This run uses the ASAP7 PDK with modified .lib files. The gates' delay, capacitance and power values were changed, so the results differ from those of the original ASAP7. The other PDK files (.lef, .gds, wire RC) are unchanged.

**src/rtl/renkon_psum_buf.sv**
```systemverilog
// renkon_psum_buf: per-lane partial-sum store feeding sum_old and capturing sum_new for the accumulator
module renkon_psum_buf #(
    parameter int DWIDTH = 16,
    parameter int DEPTH  = 256,
    parameter int AWIDTH = 8
) (
    input  logic                     clk,
    input  logic                     xrst,
    input  logic                     start,
    input  logic                     first,
    input  logic                     last,
    input  logic [AWIDTH-1:0]        npix,
    input  logic                     in_valid,
    input  logic signed [DWIDTH-1:0] sum_new,
    output logic signed [DWIDTH-1:0] sum_old,
    output logic                     acc_reset,
    output logic                     out_en,
    output logic                     ready,
    output logic                     busy,
    output logic                     pass_done
);
    localparam int IW = (DEPTH > 1) ? $clog2(DEPTH) : 1;

    typedef enum logic [1:0] {IDLE, PREF, RUN, DONE} state_t;

    state_t                    r_state, w_next;
    logic                      r_first, r_last, r_ready, r_busy, r_pass_done;
    logic [AWIDTH-1:0]         r_npix, r_ptr;
    logic signed [DWIDTH-1:0]  r_sum_old;
    logic signed [DWIDTH-1:0]  r_mem [DEPTH];
    logic                      w_wr, w_end;
    logic [IW-1:0]             w_rd_addr;

    // next state plus write/last-position decode; read runs one address ahead of write
    always_comb begin
        w_wr      = (r_state == RUN) && in_valid;
        w_end     = w_wr && (r_ptr == r_npix - AWIDTH'(1));
        w_rd_addr = IW'(r_ptr + AWIDTH'(1));
        w_next    = r_state;
        case (r_state)
            IDLE:    w_next = (start && npix != '0) ? PREF : IDLE;
            PREF:    w_next = RUN;
            RUN:     w_next = w_end ? DONE : RUN;
            default: w_next = IDLE;
        endcase
    end

    // control state, latched pass fields, pointer and prefetched sum_old
    always_ff @(posedge clk) begin
        if (xrst) begin
            r_state     <= IDLE;
            r_first     <= 1'b0;
            r_last      <= 1'b0;
            r_npix      <= '0;
            r_ptr       <= '0;
            r_ready     <= 1'b0;
            r_busy      <= 1'b0;
            r_pass_done <= 1'b0;
            r_sum_old   <= '0;
        end else begin
            r_state     <= w_next;
            r_ready     <= (w_next == RUN);
            r_busy      <= (w_next != IDLE);
            r_pass_done <= (r_state == DONE) || (r_state == IDLE && start && npix == '0);
            if (r_state == IDLE && start) begin
                r_first <= first;
                r_last  <= last;
                r_npix  <= npix;
                r_ptr   <= '0;
            end else if (w_wr) begin
                r_ptr <= r_ptr + AWIDTH'(1);
            end
            r_sum_old <= (r_state == PREF)             ? r_mem[0] :
                         (w_wr && !w_end)              ? r_mem[w_rd_addr] :
                         (r_state == RUN && !in_valid) ? r_sum_old : '0;
        end
    end

    // partial-sum storage; contents survive reset and are stale until a first pass
    always_ff @(posedge clk) begin
        if (w_wr) r_mem[r_ptr[IW-1:0]] <= sum_new;
    end

    assign sum_old   = r_sum_old;
    assign ready     = r_ready;
    assign busy      = r_busy;
    assign pass_done = r_pass_done;
    assign acc_reset = r_first & r_ready;
    assign out_en    = r_last & r_ready & in_valid;
endmodule

```
**config.mk**
```make
export PLATFORM = asap7
export DESIGN_NAME = renkon_psum_buf
export DESIGN_NICKNAME = d
export VERILOG_FILES = /design/src/rtl/renkon_psum_buf.sv
export SDC_FILE = /design/constraint.sdc
export NUM_CORES = 2
export LEC_CHECK = 0
export BC_NLDM_LIB_FILES = /design/modified/asap7sc7p5t_AO_RVT_FF_nldm_211120.lib /design/modified/asap7sc7p5t_INVBUF_RVT_FF_nldm_220122.lib /design/modified/asap7sc7p5t_OA_RVT_FF_nldm_211120.lib /design/modified/asap7sc7p5t_SIMPLE_RVT_FF_nldm_211120.lib /design/modified/asap7sc7p5t_SEQ_RVT_FF_nldm_220123.lib
export BUFFER_PORTS_ARGS = -buffer_cell BUFx4_ASAP7_75t_R
export CAP_MARGIN = 20
export CORE_UTILIZATION = 51
export CORNER = BC
export DETAILED_ROUTE_END_ITERATION = 12
export GPL_ROUTABILITY_DRIVEN = 0
export GPL_TIMING_DRIVEN = 1
export PLACE_DENSITY = 0.78
export SLEW_MARGIN = 10
export SYNTH_ARGS = -nofsm -noshare
export SYNTH_HDL_FRONTEND = slang
export SYNTH_SLANG_ARGS = --single-unit
```
**constraint.sdc**
```tcl
# times in ps, capacitances in fF
create_clock -name clk -period 610 [get_ports clk]
set_input_delay 152.5 -clock clk [delete_from_list [all_inputs] [get_ports clk]]
set_output_delay 152.5 -clock clk [all_outputs]
set_load 2 [all_outputs]
```
**asap7_excerpts/config.mk**
```make
# Some lines of asap7/config.mk
# The design's config.mk overrides what is set with ?=.
export DONT_USE_CELLS          = *x1p*_ASAP7* *xp*_ASAP7*
export DONT_USE_CELLS          += SDF* ICG*
export PLACE_DENSITY ?= 0.60
export MIN_ROUTING_LAYER       ?= M2
export MIN_CLK_ROUTING_LAYER   ?= M4
export MAX_ROUTING_LAYER       ?= M7
```
**asap7_excerpts/tech.lef**
```lef
# Some lines of asap7/lef/asap7_tech_1x_201209.lef
LAYER M1
  TYPE ROUTING ;
  DIRECTION VERTICAL ;
  PITCH 0.036 ;
  WIDTH 0.018 ;
END M1
LAYER M2
  TYPE ROUTING ;
  DIRECTION HORIZONTAL ;
  WIDTH 0.018 ;
  PITCH 0.045 0.036 ;
END M2
LAYER M3
  TYPE ROUTING ;
  DIRECTION VERTICAL ;
  PITCH 0.036 ;
  WIDTH 0.018 ;
END M3
LAYER M4
  TYPE ROUTING ;
  DIRECTION HORIZONTAL ;
  PITCH 0.048 ;
  WIDTH 0.024 ;
END M4
LAYER M5
  TYPE ROUTING ;
  DIRECTION VERTICAL ;
  PITCH 0.048 ;
  WIDTH 0.024 ;
END M5
LAYER M6
  TYPE ROUTING ;
  DIRECTION HORIZONTAL ;
  PITCH 0.064 ;
  WIDTH 0.032 ;
END M6
LAYER M7
  TYPE ROUTING ;
  DIRECTION VERTICAL ;
  PITCH 0.064 ;
  WIDTH 0.032 ;
  TYPE ROUTING ;
  DIRECTION VERTICAL ;
END M7
# Some lines of asap7/lef/asap7sc7p5t_28_R_1x_220121a.lef
SITE asap7sc7p5t
  CLASS CORE ;
  SIZE 0.054 BY 0.270 ;
END asap7sc7p5t
```
**asap7_excerpts/setRC.tcl**
```tcl
# Some lines of asap7/setRC.tcl
# kohm/um and fF/um, for estimates until the routed wires are extracted.
set_layer_rc -layer M2 -resistance 4.62311E-02 -capacitance 1.84542E-01
set_layer_rc -layer M3 -resistance 3.63251E-02 -capacitance 1.53955E-01
set_layer_rc -layer M4 -resistance 2.03083E-02 -capacitance 1.89434E-01
set_layer_rc -layer M5 -resistance 1.93005E-02 -capacitance 1.71593E-01
set_layer_rc -layer M6 -resistance 1.18619E-02 -capacitance 1.76146E-01
set_layer_rc -layer M7 -resistance 1.25311E-02 -capacitance 1.47030E-01
set_wire_rc -signal -resistance 3.23151E-02 -capacitance 1.73323E-01
set_wire_rc -clock -resistance 5.13971E-02 -capacitance 1.44549E-01
```
**asap7_excerpts/modified/cells.lib**
```liberty
/* Modified .lib (not the original ASAP7 values) */
/* An excerpt, not the whole library; the values are the modified ones that the flow read. It holds,
   for a selection of cell families, the type with the most total area after synthesis. It also
   covers part of the worst setup path after synthesis. Delay tables are given for some arcs of that
   path, cut to the rows and columns near its slews and loads. Further tables are examples, with
   their first few index points only. Units and nominal conditions, the same in each file, are given
   once. Everything else is left out. */
/* /design/modified/asap7sc7p5t_AO_RVT_FF_nldm_211120.lib (modified) */
library (asap7sc7p5t_AO_RVT_FF_nldm_211120) {
  delay_model : table_lookup;
  capacitive_load_unit (1,ff);
  leakage_power_unit : "1pW";
  time_unit : "1ps";
  voltage_unit : "1V";
  nom_voltage : 0.77;
  lu_table_template (delay_template_7x7_x1) {
    variable_1 : input_net_transition;
    variable_2 : total_output_net_capacitance;
  }
  power_lut_template (power_template_7x7_x1) {
    variable_1 : input_transition_time;
    variable_2 : total_output_net_capacitance;
  }
  cell (AO21x1_ASAP7_75t_R) {
    area : 0.08748;
    leakage_power () {
      value : 62.3315;
    }
    pin (Y) {
      direction : output;
      function : "(A1 * A2) + (B)";
      max_capacitance : 46.08;
      timing () {
        related_pin : "A1";
        timing_sense : positive_unate;
        timing_type : combinational;
        cell_rise (delay_template_7x7_x1) {
          index_1 ("5, 10, 20");
          index_2 ("0.72, 1.44");
          values ( \
            "10.7058, 12.6808", \
            "11.4681, 13.4463", \
            "12.7302, 14.7446" \
          );
        }
      }
      internal_power () {
        related_pin : "B";
        when : "(!A1 * !A2)";
        rise_power (power_template_7x7_x1) {
          index_1 ("5, 10, 20");
          index_2 ("0.72, 1.44");
          values ( \
            "0.140756, 0.147378", \
            "0.133998, 0.139447", \
            "0.13004, 0.13498" \
          );
        }
      }
    }
    pin (A1) {
      direction : input;
      capacitance : 0.465006;
      rise_capacitance : 0.465006;
      fall_capacitance : 0.458698;
    }
    pin (A2) {
      direction : input;
      capacitance : 0.47563;
      rise_capacitance : 0.47563;
      fall_capacitance : 0.475501;
    }
    pin (B) {
      direction : input;
      capacitance : 0.475847;
      rise_capacitance : 0.470113;
      fall_capacitance : 0.475847;
    }
  }
}
/* /design/modified/asap7sc7p5t_INVBUF_RVT_FF_nldm_220122.lib (modified) */
library (asap7sc7p5t_INVBUF_RVT_FF_nldm_211120) {
  lu_table_template (delay_template_7x7_x1) {
    variable_1 : input_net_transition;
    variable_2 : total_output_net_capacitance;
  }
  cell (BUFx2_ASAP7_75t_R) {
    area : 0.0729;
    leakage_power () {
      value : 40.8799;
    }
    pin (Y) {
      direction : output;
      function : "A";
      max_capacitance : 92.16;
      timing () {
        related_pin : "A";
        timing_sense : positive_unate;
        timing_type : combinational;
        cell_rise (delay_template_7x7_x1) {
          index_1 ("5, 10, 20");
          index_2 ("1.44, 2.88, 5.76");
          values ( \
            "9.36809, 11.0564, 14.0502", \
            "10.4938, 12.1778, 15.1734", \
            "12.4886, 14.1621, 17.1502" \
          );
        }
      }
    }
    pin (A) {
      direction : input;
      capacitance : 0.444322;
      rise_capacitance : 0.444322;
      fall_capacitance : 0.444064;
    }
  }
  cell (INVx1_ASAP7_75t_R) {
    area : 0.04374;
    leakage_power () {
      value : 26.4191;
    }
    pin (Y) {
      direction : output;
      function : "!A";
      max_capacitance : 46.08;
      timing () {
        related_pin : "A";
        timing_sense : negative_unate;
        timing_type : combinational;
        cell_rise (delay_template_7x7_x1) {
          index_1 ("5, 10");
          index_2 ("0.72, 1.44");
          values ( \
            "3.55216, 4.90282", \
            "4.56302, 6.05296" \
          );
        }
      }
    }
    pin (A) {
      direction : input;
      capacitance : 0.615344;
      rise_capacitance : 0.61531;
      fall_capacitance : 0.615344;
    }
  }
}
/* /design/modified/asap7sc7p5t_OA_RVT_FF_nldm_211120.lib (modified) */
library (asap7sc7p5t_OA_RVT_FF_nldm_211120) {
  lu_table_template (delay_template_7x7_x1) {
    variable_1 : input_net_transition;
    variable_2 : total_output_net_capacitance;
  }
  cell (OA211x2_ASAP7_75t_R) {
    area : 0.11664;
    leakage_power () {
      value : 52.7376;
    }
    pin (Y) {
      direction : output;
      function : "(A1 * B * C) + (A2 * B * C)";
      max_capacitance : 92.16;
      timing () {
        related_pin : "A1";
        timing_sense : positive_unate;
        timing_type : combinational;
        cell_rise (delay_template_7x7_x1) {
          index_1 ("5, 10, 20");
          index_2 ("1.44, 2.88, 5.76");
          values ( \
            "21.1013, 24.2454, 29.4383", \
            "22.6488, 25.6886, 30.9064", \
            "25.6282, 28.7418, 33.94" \
          );
        }
      }
    }
    pin (A1) {
      direction : input;
      capacitance : 0.589871;
      rise_capacitance : 0.584937;
      fall_capacitance : 0.589871;
    }
    pin (A2) {
      direction : input;
      capacitance : 0.621757;
      rise_capacitance : 0.621373;
      fall_capacitance : 0.621757;
    }
    pin (B) {
      direction : input;
      capacitance : 0.476349;
      rise_capacitance : 0.476349;
      fall_capacitance : 0.469017;
    }
    pin (C) {
      direction : input;
      capacitance : 0.487514;
      rise_capacitance : 0.487514;
      fall_capacitance : 0.478665;
    }
  }
}
/* /design/modified/asap7sc7p5t_SIMPLE_RVT_FF_nldm_211120.lib (modified) */
library (asap7sc7p5t_SIMPLE_RVT_FF_nldm_250407) {
  lu_table_template (delay_template_7x7) {
    variable_1 : input_net_transition;
    variable_2 : total_output_net_capacitance;
  }
  power_lut_template (power_template_7x7) {
    variable_1 : input_transition_time;
    variable_2 : total_output_net_capacitance;
  }
  cell (AND2x2_ASAP7_75t_R) {
    area : 0.08748;
    cell_leakage_power : 59.4032;
    leakage_power () {
      value : 59.4032;
    }
    pin (Y) {
      direction : output;
      function : "(A * B)";
      max_capacitance : 92.16;
    }
    pin (A) {
      direction : input;
      capacitance : 0.605114;
      rise_capacitance : 0.605114;
      fall_capacitance : 0.593033;
    }
    pin (B) {
      direction : input;
      capacitance : 0.617402;
      rise_capacitance : 0.616469;
      fall_capacitance : 0.617402;
    }
  }
  cell (AND3x1_ASAP7_75t_R) {
    area : 0.08748;
    pin (Y) {
      direction : output;
      function : "(A * B * C)";
      max_capacitance : 46.08;
      timing () {
        related_pin : "C";
        timing_sense : positive_unate;
        timing_type : combinational;
        cell_rise (delay_template_7x7) {
          index_1 ("5, 10, 20");
          index_2 ("1.44, 2.88, 5.76");
          values ( \
            "16.5811, 20.3209, 27.0402", \
            "17.1396, 20.8815, 27.5944", \
            "18.1537, 21.9057, 28.6311" \
          );
        }
      }
    }
    pin (A) {
      direction : input;
      capacitance : 0.699055;
      rise_capacitance : 0.698092;
      fall_capacitance : 0.699055;
    }
    pin (B) {
      direction : input;
      capacitance : 0.655318;
      rise_capacitance : 0.655318;
      fall_capacitance : 0.643365;
    }
    pin (C) {
      direction : input;
      capacitance : 0.690596;
      rise_capacitance : 0.690596;
      fall_capacitance : 0.677821;
    }
  }
  cell (NAND2x1_ASAP7_75t_R) {
    area : 0.08748;
    cell_leakage_power : 37.2416;
    leakage_power () {
      value : 37.2416;
    }
    pin (Y) {
      direction : output;
      function : "(!A) + (!B)";
      max_capacitance : 46.08;
      timing () {
        related_pin : "A";
        timing_sense : negative_unate;
        timing_type : combinational;
        cell_rise (delay_template_7x7) {
          index_1 ("5, 10");
          index_2 ("0.72, 1.44");
          values ( \
            "4.80806, 6.04946", \
            "5.82427, 7.07308" \
          );
        }
      }
    }
    pin (A) {
      direction : input;
      capacitance : 0.776866;
      rise_capacitance : 0.776866;
      fall_capacitance : 0.752623;
    }
    pin (B) {
      direction : input;
      capacitance : 0.777996;
      rise_capacitance : 0.776837;
      fall_capacitance : 0.777996;
    }
  }
  cell (NOR2x1_ASAP7_75t_R) {
    area : 0.08748;
    cell_leakage_power : 29.3587;
    leakage_power () {
      value : 29.3587;
    }
    pin (Y) {
      direction : output;
      function : "(!A * !B)";
      max_capacitance : 46.08;
      timing () {
        related_pin : "A";
        timing_sense : negative_unate;
        timing_type : combinational;
        cell_rise (delay_template_7x7) {
          index_1 ("5, 10, 20");
          index_2 ("0.72, 1.44, 2.88");
          values ( \
            "7.2763, 9.30214, 13.2644", \
            "8.58328, 10.6738, 14.6559", \
            "10.2671, 12.7595, 17.1843" \
          );
        }
      }
      internal_power () {
        related_pin : "B";
        rise_power (power_template_7x7) {
          index_1 ("5, 10, 20");
          index_2 ("0.72, 1.44, 2.88");
          values ( \
            "0.483705, 0.494883, 0.503874", \
            "0.471276, 0.480547, 0.492764", \
            "0.46908, 0.473784, 0.481575" \
          );
        }
      }
    }
    pin (A) {
      direction : input;
      capacitance : 1.06765;
      rise_capacitance : 1.0317;
      fall_capacitance : 1.06765;
    }
    pin (B) {
      direction : input;
      capacitance : 1.08211;
      rise_capacitance : 1.08211;
      fall_capacitance : 1.08019;
    }
  }
  cell (OR3x1_ASAP7_75t_R) {
    area : 0.08748;
    cell_leakage_power : 34.9472;
    leakage_power () {
      value : 34.9472;
    }
    pin (Y) {
      direction : output;
      function : "(A) + (B) + (C)";
      max_capacitance : 46.08;
      timing () {
        related_pin : "A";
        timing_sense : positive_unate;
        timing_type : combinational;
        cell_rise (delay_template_7x7) {
          index_1 ("5, 10, 20");
          index_2 ("0.72, 1.44");
          values ( \
            "7.08973, 8.56693", \
            "8.08846, 9.56753", \
            "9.45266, 10.953" \
          );
        }
      }
    }
    pin (A) {
      direction : input;
      capacitance : 0.614473;
      rise_capacitance : 0.614473;
      fall_capacitance : 0.613319;
    }
    pin (B) {
      direction : input;
      capacitance : 0.576396;
      rise_capacitance : 0.565372;
      fall_capacitance : 0.576396;
    }
    pin (C) {
      direction : input;
      capacitance : 0.607492;
      rise_capacitance : 0.595173;
      fall_capacitance : 0.607492;
    }
  }
  cell (XNOR2x2_ASAP7_75t_R) {
    area : 0.16038;
    cell_leakage_power : 89.5317;
    leakage_power () {
      value : 89.5317;
    }
    pin (Y) {
      direction : output;
      function : "(A * B) + (!A * !B)";
      max_capacitance : 92.16;
      timing () {
        related_pin : "A";
        timing_sense : non_unate;
        timing_type : combinational;
        cell_rise (delay_template_7x7) {
          index_1 ("5, 10, 20");
          index_2 ("1.44, 2.88, 5.76");
          values ( \
            "20.1132, 22.3126, 26.2613", \
            "21.234, 23.4386, 27.3833", \
            "23.1955, 25.3973, 29.3522" \
          );
        }
      }
    }
    pin (A) {
      direction : input;
      capacitance : 1.11471;
      rise_capacitance : 1.1081;
      fall_capacitance : 1.11471;
    }
    pin (B) {
      direction : input;
      capacitance : 1.04477;
      rise_capacitance : 1.04477;
      fall_capacitance : 0.945764;
    }
  }
}
/* /design/modified/asap7sc7p5t_SEQ_RVT_FF_nldm_220123.lib (modified) */
library (asap7sc7p5t_SEQ_RVT_FF_nldm_220123) {
  lu_table_template (delay_template_7x7) {
    variable_1 : input_net_transition;
    variable_2 : total_output_net_capacitance;
  }
  power_lut_template (passive_power_template_7x1) {
    variable_1 : input_transition_time;
  }
  cell (DFFHQNx1_ASAP7_75t_R) {
    area : 0.2916;
    leakage_power () {
      value : 79.8699;
    }
    pin (QN) {
      direction : output;
      function : "IQN";
      max_capacitance : 46.08;
      timing () {
        related_pin : "CLK";
        timing_sense : non_unate;
        timing_type : rising_edge;
        cell_rise (delay_template_7x7) {
          index_1 ("5, 10, 20");
          index_2 ("0.72, 1.44");
          values ( \
            "27.679, 30.4107", \
            "28.9688, 31.6678", \
            "31.0712, 33.8045" \
          );
        }
      }
    }
    pin (CLK) {
      direction : input;
      capacitance : 0.454149;
      rise_capacitance : 0.450181;
      fall_capacitance : 0.454149;
      internal_power () {
        when : "(!D * !QN)";
        fall_power (passive_power_template_7x1) {
          index_1 ("5, 10");
          values ( \
            "0.978117, 0.970222" \
          );
        }
      }
    }
    pin (D) {
      direction : input;
      capacitance : 0.540574;
      rise_capacitance : 0.540574;
      fall_capacitance : 0.538753;
    }
    ff (IQN,IQNN) {
      clocked_on : "CLK";
      next_state : "!D";
    }
  }
}
```
# results with the modified .lib
[Word-level counts from Yosys, hierarchy flattened]
Memory sizes are Yosys's and may differ from the RTL's.
Index checks and enable logic that the tools add are counted.
Cells by class
  bitwise logic cells: 3
  mux-type cells: 8
  shifts and indexed selects: 0
  eq/ne operators: 6
  reduce and logical (&&, ||, !) cells: 15
  order comparisons: 0
  div/mod/pow operators: 0
  $add $sub $neg: 2
  $mul: 0
Operator list (number)
  2-to-1 mux 16 bit: 3
  adder 8 x 1 -> 8 bit (second input constant): 1
  equality test 8 bit: 1
  zero test 8 bit: 1
  nonzero test 8 bit: 1
  subtractor 8 x 1 -> 8 bit (second input constant): 1
  logical AND 1 bit: 7
  equality test 2 bit (second input constant): 3
  one-hot mux 2 bit (3 select lines): 1
  2-to-1 mux 1 bit: 4
  bitwise AND 1 bit: 3
  != test 3 bit (second input constant): 1
  equality test 2 x 1 -> 1 bit (second input constant): 1
  zero test 1 bit: 2
  zero test 2 bit: 1
  nonzero test 2 bit: 1
  OR reduction 2 bit: 1
  logical OR 1 bit: 1
Word-level totals
  register bits after elaboration: 39
  memories: 1
  input port bits: 30
  bits in latches: 0
  memory bits (writable): 4096
  memory bits (read-only): 0
  word-level logic and storage cells: 44
  output and inout port bits: 21
Memory list
  r_mem: words 256, width 16, rd ports 2, clocked after memory_dff 0, write ports 1, line 30  | logic signed [DWIDTH-1:0] r_mem [DEPTH];

[Longest topological paths before layout]
  depth in word-level cells: 7
  depth in mapped cells: 13
  gate-level depth less buffers: 8

[Worst setup path before layout]
Ideal clock, no wire load.
  kind: input -> output
  start point: in in_valid
  end point: out out_en
  setup slack: 287.5 ps
  required time: 457.5 ps
  data arrival time: 170.0 ps
  path buffers: 0
  stages on the path: 1
  cell sequence: AND3x1
On the way
  longest elaborated chain between the ends: 1
Ends and longest elaborated chain
  start, declared: line 13  | input logic in_valid,
  bitwise AND 1 bit: line 89  | assign out_en = r_last & r_ready & in_valid;
  end, declared: line 17  | output logic out_en,
No other way between the ends.

[Final worst setup path]
  start point: reg r_ptr[1]
  end point: reg r_sum_old[2], in the netlist sum_old[2]
On the way
  longest elaborated chain between the ends: 6
  elaborated cells on any way between the ends: 9
  those cells by class: 1 x add/sub; 2 x eq/ne; 2 x mux; 3 x reduce/logical; 1 x memory
Ends and longest elaborated chain
  start, declared: line 28  | logic [AWIDTH-1:0] r_npix, r_ptr;
  start signal, assigned: line 71  | r_ptr <= r_ptr + AWIDTH'(1);
  parallel branches: the longest is 6 deep, another holds memory read (256 x 16 bit)
  end signal, assigned: line 73  | r_sum_old <= (r_state == PREF) ? r_mem[0] :
  end, declared: line 29  | logic signed [DWIDTH-1:0] r_sum_old;
Parallel ways; which one is timed is not known.
A chain may end at the register's enable or synchronous reset.

[Cells and area after synthesis, for the excerpt's cell types]
Instances and area
  DFFHQNx1: number 4135, area of all instances 1205.766 um^2
  AO21x1: number 5380, area of all instances 470.642 um^2
  NOR2x1: number 4107, area of all instances 359.280 um^2
  BUFx2: number 2023, area of all instances 147.477 um^2
  OA211x2: number 1040, area of all instances 121.306 um^2
  AND2x2: number 1147, area of all instances 100.340 um^2
  NAND2x1: number 1059, area of all instances 92.641 um^2
  INVx1: number 1062, area of all instances 46.452 um^2
  OR3x1: number 520, area of all instances 45.490 um^2
  AND3x1: number 165, area of all instances 14.434 um^2
  XNOR2x2: number 15, area of all instances 2.406 um^2
  types not in the excerpt (21): number 1151, area of all instances 127.808 um^2
  total: number 21804, area of all instances 2734.042 um^2

[Worst setup path after synthesis, arc by arc]
Ideal clock, no wire load.
Start of the path
  kind: input -> output
  input arrival: 152.5 ps
Arc by arc
  AND3x1: arc C to Y, transitions rise to rise, input transition 0.0 ps, fanout 1, output load 2.00 fF, arc delay 17.5 ps, output arrival 170.0 ps
At the end point
  data arrival time: 170.0 ps
  required time: 457.5 ps
  setup slack: 287.5 ps

# results with the modified .lib
==> impl_metrics.yaml <==
run_status:
  status: "complete, but fails checks"
  violations: "slew limit"
floorplan:
  io_pins: 51
  fp.dieArea_sq_um: 5660
  initial_core_util_pct: 51.3
  core.rowCount: 270
  die_y_um: 75.2
  fp.coreArea_sq_um: 5330
  die_w_um: 75.2
layout:
  area_delta_synth_final_pct: 0.612
  diodes: 0
  final_nets: 20200
  layout-drive-gt1-share_pct: 16.0
drt:
  route.m3.wl_mm: 31.5
  ant_nets: 0
  wl_mm: 64.9
  wl_m4_mm: 9.65
  routedWlPerCell_um: 3.06
  vias_per_cell: 8.81
  via_count: 187000
  m2Wirelength_mm: 22.2
  first_iter_violations: 4772
  first_pass_iters: 6
  drc_errors: 0
yosys:
  yosys_warnings: 1
  syn-num-nets: 21800
  synth.most_common_cell: "AO21x1"
  synth-seq-cells: 4135
  synth-async-reset-ratio_pct: 0
  synth_area_per_cell_sq_um: 0.125
  yosysSeqAreaShare_pct: 44.1
  synthTopCellsByCount: "AO21x1, DFFHQNx1, NOR2x1, BUFx2, AND2x2"
  ys.flop_type: "DFFHQNx1"
  synth_area_leaders: "DFFHQNx1, AO21x1, NOR2x1"
  netlist_area_sq_um: 2730
  netlist.area_leader.share_pct: 44.1
  netlist-cell-type-count: 32
  synth_top_area_cell: "DFFHQNx1"
  syn_inst: 21800
clock_tree:
  cts-htree-levels: 4
  cts_resized: 0
  hold_buffers: 0
  clockBufferDepth: 4
  path_clk_slew_ps: 10
  cts_tree: "done"
  cts_buffers: 230
  clk_latency_ps: 78
  cts_sinks: 4135
  cts_setup_buffers: 0
  cts_root_buffer: "BUFx16f"
power_and_ir_drop:
  p_per_area_nw_per_um2: 8830
  power_leakage_nw: 1160
  finalPower_w: 0.0243
  vdd_drop_max_uv: 4670
hold_path:
  hold_path_depth: 2
  holdPathEnd: "r_mem[222][8]$_DFFE_PP_"
  hp-class: "flop to flop"
  hold_path_startpoint: "r_mem[222][8]$_DFFE_PP_"
sta:
  hold_viol_final: 0
  slew_headroom_pct: -2.95
  final_max_slew_viol_count: 27
  tightest_slew_ps: 329
  grt_setup_unrepaired: "no"
  finalSetupViolCount: 0
  fin_setup_tns_ps: 0
  fin_skew_ps: 9.27
  max_freq_mhz: 2100
  period_minus_slack_ps: 475
  period_share_pct: 77.9
critical_path:
  rrSetupSlack_ps: 135
  timing.rr.start: "r_ptr[1]$_SDFFE_PP0P_"
  arrival_ps: 539
  timing.rr.end: "sum_old[2]$_SDFFE_PP0P_"
  path_class: "flop to flop"
  cp_max_fo: 138
  critical_path_required_ps: 673
  end_kind: "flop"
  worstSetupStartpointType: "flop"
  r2r_cells: 8
place:
  io_buffer_count: 50
  place_hpwl_mm: 38.3
grt:
  grt_pass1_vias: 159000
  track_usage_pct: 13.2
  grt_max_degree: 148
  grt_pass1_wl_mm: 94.3
  grt_overflow: 0
job:
  maxCapViolCount: 0
[power breakdown]
group          leakage (nW)  internal, W  switching (W)  total, W
sequential              272       0.0139      0.0000514    0.0139
combinational           833     0.000282       0.000392  0.000675
clock                  56.5      0.00637        0.00334   0.00971
total                  1160       0.0205        0.00378    0.0243
[stage by stage]
stage / area, sq um / util (%) / worst slack [ps] / hold WS [ps] / cells
final: 2750 / 51.6 / 135 / 41.2 / 21200
after detailed placement: 2630 / 49.3 / 169 / 40.7 / 20800
after global routing: 2750 / 51.6 / 164 / 41.6 / 21200
after CTS: 2750 / 51.5 / 190 / 41.3 / 21200
after global placement: 2630 / 49.3 / 173 / 40.5 / 20800
after floorplan: 2730 / - / 288 / 39.4 / 21800
[sequential cells by signal, indices dropped and copies added, names as in the netlist, 2 cells and up]
| name | count |
|---|---|
| r_ptr | 8 |
| sum_old | 16 |
| r_npix | 8 |
| r_mem | 4096 |
| r_state | 2 |
[cells in the final DEF (no fill, tap or decap), types with 83 or more instances in the layout]
cell type	instances
OA211x2	1040
AO21x1	5380
BUFx24	216
OA21x2	259
OR3x1	520
BUFx6f	83
INVx1	1059
BUFx3	188
AO32x1	512
AND2x2	1145
BUFx4	92
NAND2x1	1059
DFFHQNx1	4132
NOR2x1	4106
AND3x1	165
[worst max-delay path by stage]
stage	from	to	cells after the start
final	r_ptr[1]$_SDFFE_PP0P_	sum_old[2]$_SDFFE_PP0P_	8
after global routing	r_ptr[2]$_SDFFE_PP0P_	sum_old[10]$_SDFFE_PP0P_	9
after CTS	r_ptr[1]$_SDFFE_PP0P_	sum_old[13]$_SDFFE_PP0P_	9
after detailed placement	in_valid	r_mem[245][2]$_DFFE_PP_	7
after global placement	in_valid	r_mem[245][1]$_DFFE_PP_	7
after floorplan	in_valid	out_en	1
[per-layer routing]
metal  up-vias  track usage [%]  part of all wire, %
M1       69700                -                    -
M2      103000             30.8                   34
M3       13300             27.3                   49
M4         936             3.99                   15
M5          25             1.98                  2.3
M6           7                0                0.045
M7           -           0.0622                0.060
[cell families after synthesis]
logic type | after synthesis | synth area share, %
AO/OA/AOI/OAI | 7260 | 25.1
AND/OR/NAND/NOR | 7155 | 23.1
flip-flops | 4135 | 44.1
buffers and inverters | 3235 | 7.58
XOR/XNOR | 19 | 0.112
[worst max-delay path, stage by stage, from the launching register on]
cell	delay [ps]
DFFHQNx3	72
NOR2x2	66
BUFx6f	27
AO32x1	58
AO21x1	16
OA21x2	21
OR5x1	31
AO33x2	34
OAI21x1	13
[layout make-up]
| class | instances | area, sq um |
|---|---|---|
| Clock buffer | 321 | 110 |
| Inverter | 1062 | 46.5 |
| Tap cell | 812 | 23.7 |
| Multi-Input combinational cell | 14400 | 1320 |
| Sequential cell | 4135 | 1210 |
| Fill cell | 24900 | 2580 |
| Clock inverter | 95 | 8.47 |
| Timing Repair Buffer | 327 | 35.5 |
(Power assumes the default switching activity.)
